File: config.mk
export PLATFORM = ihp-sg13g2
export DESIGN_NAME = interp_serializer_10x
export DESIGN_NICKNAME = d
export VERILOG_FILES = /design/src/rtl/gf_interp_pkg.sv /design/src/rtl/interp_serializer_10x.sv
export SDC_FILE = /design/constraint.sdc
export NUM_CORES = 1
export LEC_CHECK = 0
export BUFFER_PORTS_ARGS = -buffer_cell sg13g2_buf_2
export CORE_UTILIZATION = 35
export DETAILED_ROUTE_END_ITERATION = 10
export REMOVE_ABC_BUFFERS = 1
export SLEW_MARGIN = 20
export SYNTH_ARGS = -nofsm -noshare
export SYNTH_HDL_FRONTEND = slang
export SYNTH_SLANG_ARGS = --single-unit
File: constraint.sdc
create_clock -name clk -period 1.9 [get_ports clk]
set_input_delay 0.38 -clock clk [delete_from_list [all_inputs] [get_ports clk]]
set_output_delay 0.38 -clock clk [all_outputs]
set_load 0.01 [all_outputs]
File: src/rtl/gf_interp_pkg.sv
// Shared constants and types for the interpolator output path.
// Frame length, index width and serializer state encoding live here.
package gf_interp_pkg;

    localparam int INTERP_RATIO = 10;
    localparam int IDX_W        = 4;

    typedef enum logic {
        IDLE = 1'b0,
        RUN  = 1'b1
    } serializer_state_t;

endpackage

File: src/rtl/interp_serializer_10x.sv
// Double-buffered 10:1 serializer: a shadow bank accepts the next frame while
// the active bank is shifted out one sample per clk_en_10x tick.
module interp_serializer_10x
    import gf_interp_pkg::*;
#(
    parameter int               WIDTH      = 8,
    parameter logic [WIDTH-1:0] INIT_VALUE = 8'h80
) (
    input  logic             clk,
    input  logic             reset_n,
    input  logic             clk_en_10x,
    input  logic             load,
    input  logic [WIDTH-1:0] sample_y0,
    input  logic [WIDTH-1:0] sample_y1,
    input  logic [WIDTH-1:0] sample_y2,
    input  logic [WIDTH-1:0] sample_y3,
    input  logic [WIDTH-1:0] sample_y4,
    input  logic [WIDTH-1:0] sample_y5,
    input  logic [WIDTH-1:0] sample_y6,
    input  logic [WIDTH-1:0] sample_y7,
    input  logic [WIDTH-1:0] sample_y8,
    input  logic [WIDTH-1:0] sample_y9,
    input  logic             clear_flags,
    output logic [WIDTH-1:0] sample_out,
    output logic             sample_valid,
    output logic             frame_start,
    output logic             underrun,
    output logic             overrun
);

    logic [WIDTH-1:0]  frame_in [INTERP_RATIO];
    logic [WIDTH-1:0]  shadow_q [INTERP_RATIO];
    logic [WIDTH-1:0]  active_q [INTERP_RATIO];

    serializer_state_t state_q, state_d;
    logic [IDX_W-1:0]  idx_q, idx_d;
    logic              shadow_full_q, shadow_full_d;
    logic [WIDTH-1:0]  sample_out_q, sample_out_d;
    logic              sample_valid_q, sample_valid_d;
    logic              frame_start_q, frame_start_d;
    logic              underrun_q, underrun_d;
    logic              overrun_q, overrun_d;

    logic tick_load, transfer, set_underrun, set_overrun;

    assign frame_in[0] = sample_y0;
    assign frame_in[1] = sample_y1;
    assign frame_in[2] = sample_y2;
    assign frame_in[3] = sample_y3;
    assign frame_in[4] = sample_y4;
    assign frame_in[5] = sample_y5;
    assign frame_in[6] = sample_y6;
    assign frame_in[7] = sample_y7;
    assign frame_in[8] = sample_y8;
    assign frame_in[9] = sample_y9;

    assign tick_load    = clk_en_10x && load;
    assign transfer     = clk_en_10x && shadow_full_q && ((state_q == IDLE) || (idx_q == '0));
    // A load coinciding with a transfer refills the bank just emptied, so it is not an overrun.
    assign set_overrun  = tick_load && shadow_full_q && !transfer;
    assign set_underrun = clk_en_10x && (state_q == RUN) && (idx_q == '0) && !shadow_full_q;

    // Banks carry no reset: their contents are only observed after a load/transfer.
    always_ff @(posedge clk) begin
        for (int i = 0; i < INTERP_RATIO; i++) begin
            if (tick_load) shadow_q[i] <= frame_in[i];
            if (transfer)  active_q[i] <= shadow_q[i];
        end
    end

    always_comb begin
        state_d        = state_q;
        idx_d          = idx_q;
        shadow_full_d  = shadow_full_q;
        sample_out_d   = sample_out_q;
        sample_valid_d = sample_valid_q;
        frame_start_d  = frame_start_q;
        if (clk_en_10x) begin
            shadow_full_d = load | (shadow_full_q & ~transfer);
            if (transfer) begin
                state_d        = RUN;
                idx_d          = IDX_W'(1);
                sample_out_d   = shadow_q[0];
                sample_valid_d = 1'b1;
                frame_start_d  = 1'b1;
            end else if ((state_q == RUN) && (idx_q != '0)) begin
                sample_out_d   = active_q[idx_q];
                idx_d          = (idx_q == IDX_W'(INTERP_RATIO - 1)) ? '0 : idx_q + IDX_W'(1);
                sample_valid_d = 1'b1;
                frame_start_d  = 1'b0;
            end else begin
                state_d        = IDLE;
                sample_valid_d = 1'b0;
                frame_start_d  = 1'b0;
            end
        end
        underrun_d = set_underrun | (underrun_q & ~clear_flags);
        overrun_d  = set_overrun  | (overrun_q  & ~clear_flags);
    end

    always_ff @(posedge clk or negedge reset_n) begin
        if (!reset_n) begin
            state_q        <= IDLE;
            idx_q          <= '0;
            shadow_full_q  <= 1'b0;
            sample_out_q   <= INIT_VALUE;
            sample_valid_q <= 1'b0;
            frame_start_q  <= 1'b0;
            underrun_q     <= 1'b0;
            overrun_q      <= 1'b0;
        end else begin
            state_q        <= state_d;
            idx_q          <= idx_d;
            shadow_full_q  <= shadow_full_d;
            sample_out_q   <= sample_out_d;
            sample_valid_q <= sample_valid_d;
            frame_start_q  <= frame_start_d;
            underrun_q     <= underrun_d;
            overrun_q      <= overrun_d;
        end
    end

    assign sample_out   = sample_out_q;
    assign sample_valid = sample_valid_q;
    assign frame_start  = frame_start_q;
    assign underrun     = underrun_q;
    assign overrun      = overrun_q;

endmodule
# ---- Yosys cells after proc, flatten, opt, wreduce, memory -nomap -nowiden
# Memory sizes are Yosys's and may differ from the RTL's.
# Index checks and enable logic that the tools add are counted.
dict set report op_classes {
  addsub 1
  n_eq_ne 2
  mux 13
  n_bitwise 9
  reduce_logical 17
}
# op n
set ops {}
lappend ops {{two-way mux 8 bit} 2}
lappend ops {{two-way mux 4 bit} 3}
lappend ops {{logical AND 1 bit} 9}
lappend ops {{two-way mux 1 bit} 8}
lappend ops {{adder 4 x 1 -> 4 bit (second input constant)} 1}
lappend ops {{equality test 4 bit (second input constant)} 1}
lappend ops {{logical NOT 4 bit} 1}
lappend ops {{AND reduction 2 bit} 2}
lappend ops {{nonzero test 4 bit} 1}
lappend ops {{AND 1 bit} 3}
lappend ops {{NOT 1 bit} 3}
lappend ops {{bitwise OR 1 bit} 3}
lappend ops {{logical NOT 1 bit} 2}
lappend ops {{!= test 2 bit (second input constant)} 1}
lappend ops {{nonzero test 2 bit} 1}
lappend ops {{logical OR 1 bit} 1}
dict set report word_totals {
  regBits 18
  ramBits 160
  in_bits 85
  output_inout_bits 12
  wordCells 52
  memories 2
}
# name words width read_ports rd_ports_with_merged_regs wr line
set memory_table {}
lappend memory_table {active_q 10 8 1 0 10 interp_serializer_10x.sv:33} ;# logic [WIDTH-1:0] active_q [INTERP_RATIO];
lappend memory_table {shadow_q 10 8 10 0 10 interp_serializer_10x.sv:32} ;# logic [WIDTH-1:0] shadow_q [INTERP_RATIO];

# ---- Depth between registers and ports, before layout
dict set report logic_depth {
  word_depth 6
  mapped_depth 7
  ltp_nobuf 5
}

# ---- Worst setup path before layout
# Ideal clock, no wire load.
dict set report synth_timing {
  path_kind {input to register}
  startpoint {in clk_en_10x}
  endpoint {mem active_q[0][0]}
  setup_ns 0.122
  arrival_time_ns 1.147
  required_time_ns 1.778
  slack_ns 0.631
  path_stages 7
  n_path_buf 3
  path_cell_list {buf_4 -> inv_1 -> nor2_1 -> nor2b_2 -> buf_8 -> buf_8 -> mux2_1}
}
# element line
set synth_rtl {}
lappend synth_rtl {{from (decl)} interp_serializer_10x.sv:11} ;# input logic clk_en_10x,
lappend synth_rtl {{to (decl)} interp_serializer_10x.sv:33}

# ---- Worst setup path after layout
dict set report layout_timing {
  startpoint {reg idx_q[2]}
  endpoint {reg sample_out_q[0], in the netlist sample_out[0]}
}
dict set report layout_via {
  elab_chain_cells 5
  elab_cells_between_ends 10
  cone_classes {mux: 2; reduce/logical: 7; memory: 1}
}
# element line
set layout_lines {}
lappend layout_lines {{from (decl)} interp_serializer_10x.sv:36} ;# logic [IDX_W-1:0] idx_q, idx_d;
lappend layout_lines {{from (signal assigned)} interp_serializer_10x.sv:113} ;# idx_q <= idx_d;
lappend layout_lines {{branches (longest 5 deep; another with memory (10 x 8 bit))} -}
lappend layout_lines {{to (signal assigned)} interp_serializer_10x.sv:115} ;# sample_out_q <= sample_out_d;
lappend layout_lines {{to (decl)} interp_serializer_10x.sv:38} ;# logic [WIDTH-1:0] sample_out_q, sample_out_d;
# Several ways; the timed one is not identified. The select of a mux whose other input is x is not followed.
# A chain may end at the register's enable or synchronous reset.

==> summary.md <==
| Metric | Value |
|---|---|
| Number of I/O port buffers | 96 |
| Post-DP HPWL | 17800 um |
| Areal power density over the cells | 785 mW/mm^2 |
| Endpoint of the worst-slack reg-to-reg timing path | sample_out[0]$_DFFE_PN0P_ |
| GR Layer Usage Metal4 | 0 |
| Via density per instance | 5.17 |
| Hold/Removal Path Class | input pin to flip-flop |
| Initial antenna violation count | 0 |
| Total global-route track usage | 0.0577 |
| Count of distinct cell types in the synthesized netlist | 30 |
| Mean cell area of the mapped netlist | 25.4 sq um |
| Clock tree from TritonCTS | built |
| WS Path Type | flip-flop to flip-flop |
| Most repeated cell in the gate-level netlist after synthesis | sg13g2_mux2_1 |
| Area enclosed by the die boundary | 0.0549 sq mm |
| Number of instances in the synthesized netlist | 548 |
| Number of buffers added to fix hold violations after cts | 0 |
| Crit-path max cell delay | 270 ps |
| Setup violators final | 0 |
| Worst Clk Skew | 4.93 ps |
| Pins over their fanout limit | 1 |
| Max Buffers Root-to-Sink | 3 |
| Post-CTS resize count | 0 |
| Via count of the first global-routing pass | 5091 |
| Starting DRC count in detailed routing | 168 |
| N_diodes | 0 |
| Total Wirelength | 23300 um |
| Sum of negative setup slack | 0 ps |
| Commonest cells in the netlist | sg13g2_mux2_1 (180), sg13g2_dfrbpq_1 (178), sg13g2_o21ai_1 (37), sg13g2_a21oi_1 (21), sg13g2_buf_1 (19) |
| Vertical die dimension | 234 um |
| Filler cell count | 2267 |
| Status | complete, but fails checks |
| Number of stages on the worst hold path | 2 |
| CP startpoint kind | flip-flop |
| Metal3 Usage GRT | 0.0986 |
| WP data arrival | 1780 ps |
| End point of the most critical hold path | underrun$_DFF_PN0_ |
| Ranking of synthesized cells by area | sg13g2_dfrbpq_1 (63%), sg13g2_mux2_1 (23%), sg13g2_o21ai_1 (2.4%), sg13g2_buf_8 (1.5%), sg13g2_a21oi_1 (1.4%) |
| Number of buffers and inverters on the critical path | 2 |
| Worst-case headroom to the max-slew limit | 0.824 |
| Clock root buffer | sg13g2_buf_8 |
| Busiest metal layer after global routing | Metal2 |
| Data required time at the worst endpoint | 2130 ps |
| Worst-skew pair later-pin latency | 370 ps |
| Cell count of the worst reg-to-reg path | 7 |
| Overall overflow remaining after global route | 0 |
| Global-route wire length before repair | 35500 um |
| Violations in the final reports | max-fanout violations |
| Wire per inst | 26.6 um |
| Post-synthesis sequential element count | 178 |
| # Taps | 0 |
| Cell taking the most area after synthesis | sg13g2_dfrbpq_1 |
| Hold Crit Start | clear_flags |
| Max-cap violation count | 0 |
| Portion of the post-synthesis area used by sequential elements | 0.627 |
| Area share of the largest cell type after synthesis | 0.627 |
| Minimum clock period after layout | 1540 ps |
| Yosys warnings | 7 |
| Core ar. | 0.0391 sq mm |
| Antenna-violating nets left | 0 |
| Crit Path Max Fanout | 8 |
| Slew at the pin closest to its max-slew limit | 441 ps |
| Clock net sink count | 178 |
| 1st-pass router iterations | 4 |
| Num rows | 52 |
| List of cells traversed by the critical path | nor4_2 -> nor2_2 -> nor2b_2 -> buf_8 -> buf_1 -> nor4_1 -> o21ai_1 |
| Post-CTS setup-driven buffer insertion count | 0 |
| RSZ-0062 raised after global routing | no |
| Most used flip-flop cell after synthesis | sg13g2_dfrbpq_1 |
| Detailed-route via count | 4521 |
| Lkg Pwr | 1470 nW |
| Synth Cell Area | 0.0139 sq mm |
| TritonCTS Buffers | 49 |
| Initial core utilization | 0.356 |
| Total power consumption of the routed design | 13.7 mW |
| Chip Width | 234 um |
| Growth of design area from synthesis to finish | 25.5% |
| Share of the clock period used by the worst path after layout | 0.812 |
| Top-Level Pins | 97 |
| Family with the most delay on the worst path | simple AND/OR/NAND/NOR gates |
| Critical-path cell with the highest stage delay | sg13g2_dfrbpq_1 |
| DRC Markers | 0 |
| Count of H-tree levels built during CTS | 5 |
| Largest net degree at the start of global routing | 17 |
| Routability cong. | 0.479 |
| Kind of capture point of the worst setup path | flip-flop |
| Fraction of layout cells with a size suffix above 1 | 0.179 |
| Count of endpoints failing hold in the final timing report | 0 |
| Worst IR drop on VDD | 8490 uV |
| Max-slew violation count | 0 |
| Fmax achieved | 648 MHz |
| Layout net count | 948 |
| Clock slew at reported path FFs | 30 ps |
| Worst R2R Start | idx_q[2]$_DFFE_PN0P_ |
| Worst setup slack for register-to-register paths | 360 ps |
| Global-route Metal2 utilization | 0.135 |
kinds of logic (layout without fill, tap and decap cells):
| logic type | Yosys count | after routing | synth area share |
|---|---|---|---|
| xor+xnor | 1 | 1 | 0.00104 |
| flops | 178 | 178 | 0.627 |
| other cells | 1 | 160 | 0.000522 |
| buf+inv | 46 | 214 | 0.0353 |
| simple gates | 79 | 79 | 0.0559 |
| compound gates | 61 | 61 | 0.0404 |
| mux | 182 | 182 | 0.240 |
worst max-delay path by stage:
stage / startpoint / to / slack [ps] / depth (start not counted)
global placement: clk_en_10x / active_q[4][4]$_DFFE_PP_ / 240 / 7
detailed placement: clk_en_10x / active_q[3][2]$_DFFE_PP_ / 200 / 7
CTS: idx_q[2]$_DFFE_PN0P_ / sample_out[0]$_DFFE_PN0P_ / 340 / 7
global route: idx_q[2]$_DFFE_PN0P_ / sample_out[0]$_DFFE_PN0P_ / 190 / 7
floorplan: idx_q[2]$_DFFE_PN0P_ / sample_out[7]$_DFFE_PN1P_ / -860 / 5
finish: idx_q[2]$_DFFE_PN0P_ / sample_out[0]$_DFFE_PN0P_ / 360 / 7
power by group:
group,switching [mW],internal [mW],total (mW)
sequential,0.462,6.77,7.23
clock,1.20,2.52,3.72
combinational,1.18,1.58,2.76
cells in the final DEF (no fill, tap or decap), types with 2 or more instances in the layout:
cell type and instances:
sg13g2_nand3b_1 8, sg13g2_nor2b_1 10, sg13g2_and2_1 7, sg13g2_buf_1 38, sg13g2_nor2_1 5, sg13g2_a21o_1 2
sg13g2_mux2_1 180, sg13g2_dfrbpq_1 178, sg13g2_buf_8 35, sg13g2_and3_1 7, sg13g2_a21oi_1 21, sg13g2_nor3_1 3
sg13g2_nand4_1 2, sg13g2_o21ai_1 37, sg13g2_mux4_1 2, sg13g2_nand2b_1 3, sg13g2_buf_2 101, sg13g2_nand3_1 9
sg13g2_buf_16 16, sg13g2_tiehi 160, sg13g2_nand2_1 13, sg13g2_nor2_2 2, sg13g2_nor4_1 6, sg13g2_inv_1 23
worst reg2reg max path: stages, from the launching register on:
cell	delay, ps
sg13g2_dfrbpq_1	270
sg13g2_nor4_2	250
sg13g2_nor2_2	120
sg13g2_nor2b_2	210
sg13g2_buf_8	150
sg13g2_buf_1	200
sg13g2_nor4_1	110
sg13g2_o21ai_1	110
per-stage QoR:
stage	setup WS [ps]	area, sq um	cells	utilization	hold WS (ps)
detailed placement	196	15900	812	0.407	279
CTS	344	17500	875	0.447	125
finish	358	17500	875	0.447	150
global placement	243	15900	812	0.407	273
global route	195	17500	875	0.447	117
floorplan	-859	14600	670	-	263
final cells by class:
class                           count  area, sq um  share of cell area
Clock inverter                     14         76.2             0.00436
Multi-Input combinational cell    323         4700               0.269
Sequential cell                   178         8720               0.499
Tie cell                          160         1160              0.0665
Inverter                            9         49.0             0.00281
Timing Repair Buffer              142         1250              0.0718
Clock buffer                       49         1500              0.0861
state kept, by name, indices dropped and copies added, names as in the netlist, 4 cells and up:
name,flops
active_q,80
shadow_q,80
sample_out,8
idx_q,4
metal layers:
layer,up-vias,wire (um)
Metal3,14,10700
Metal1,2586,-
Metal4,0,52
Metal5,-,0
Metal2,1921,12500
No activity file was read; power rests on OpenSTA's default activity.
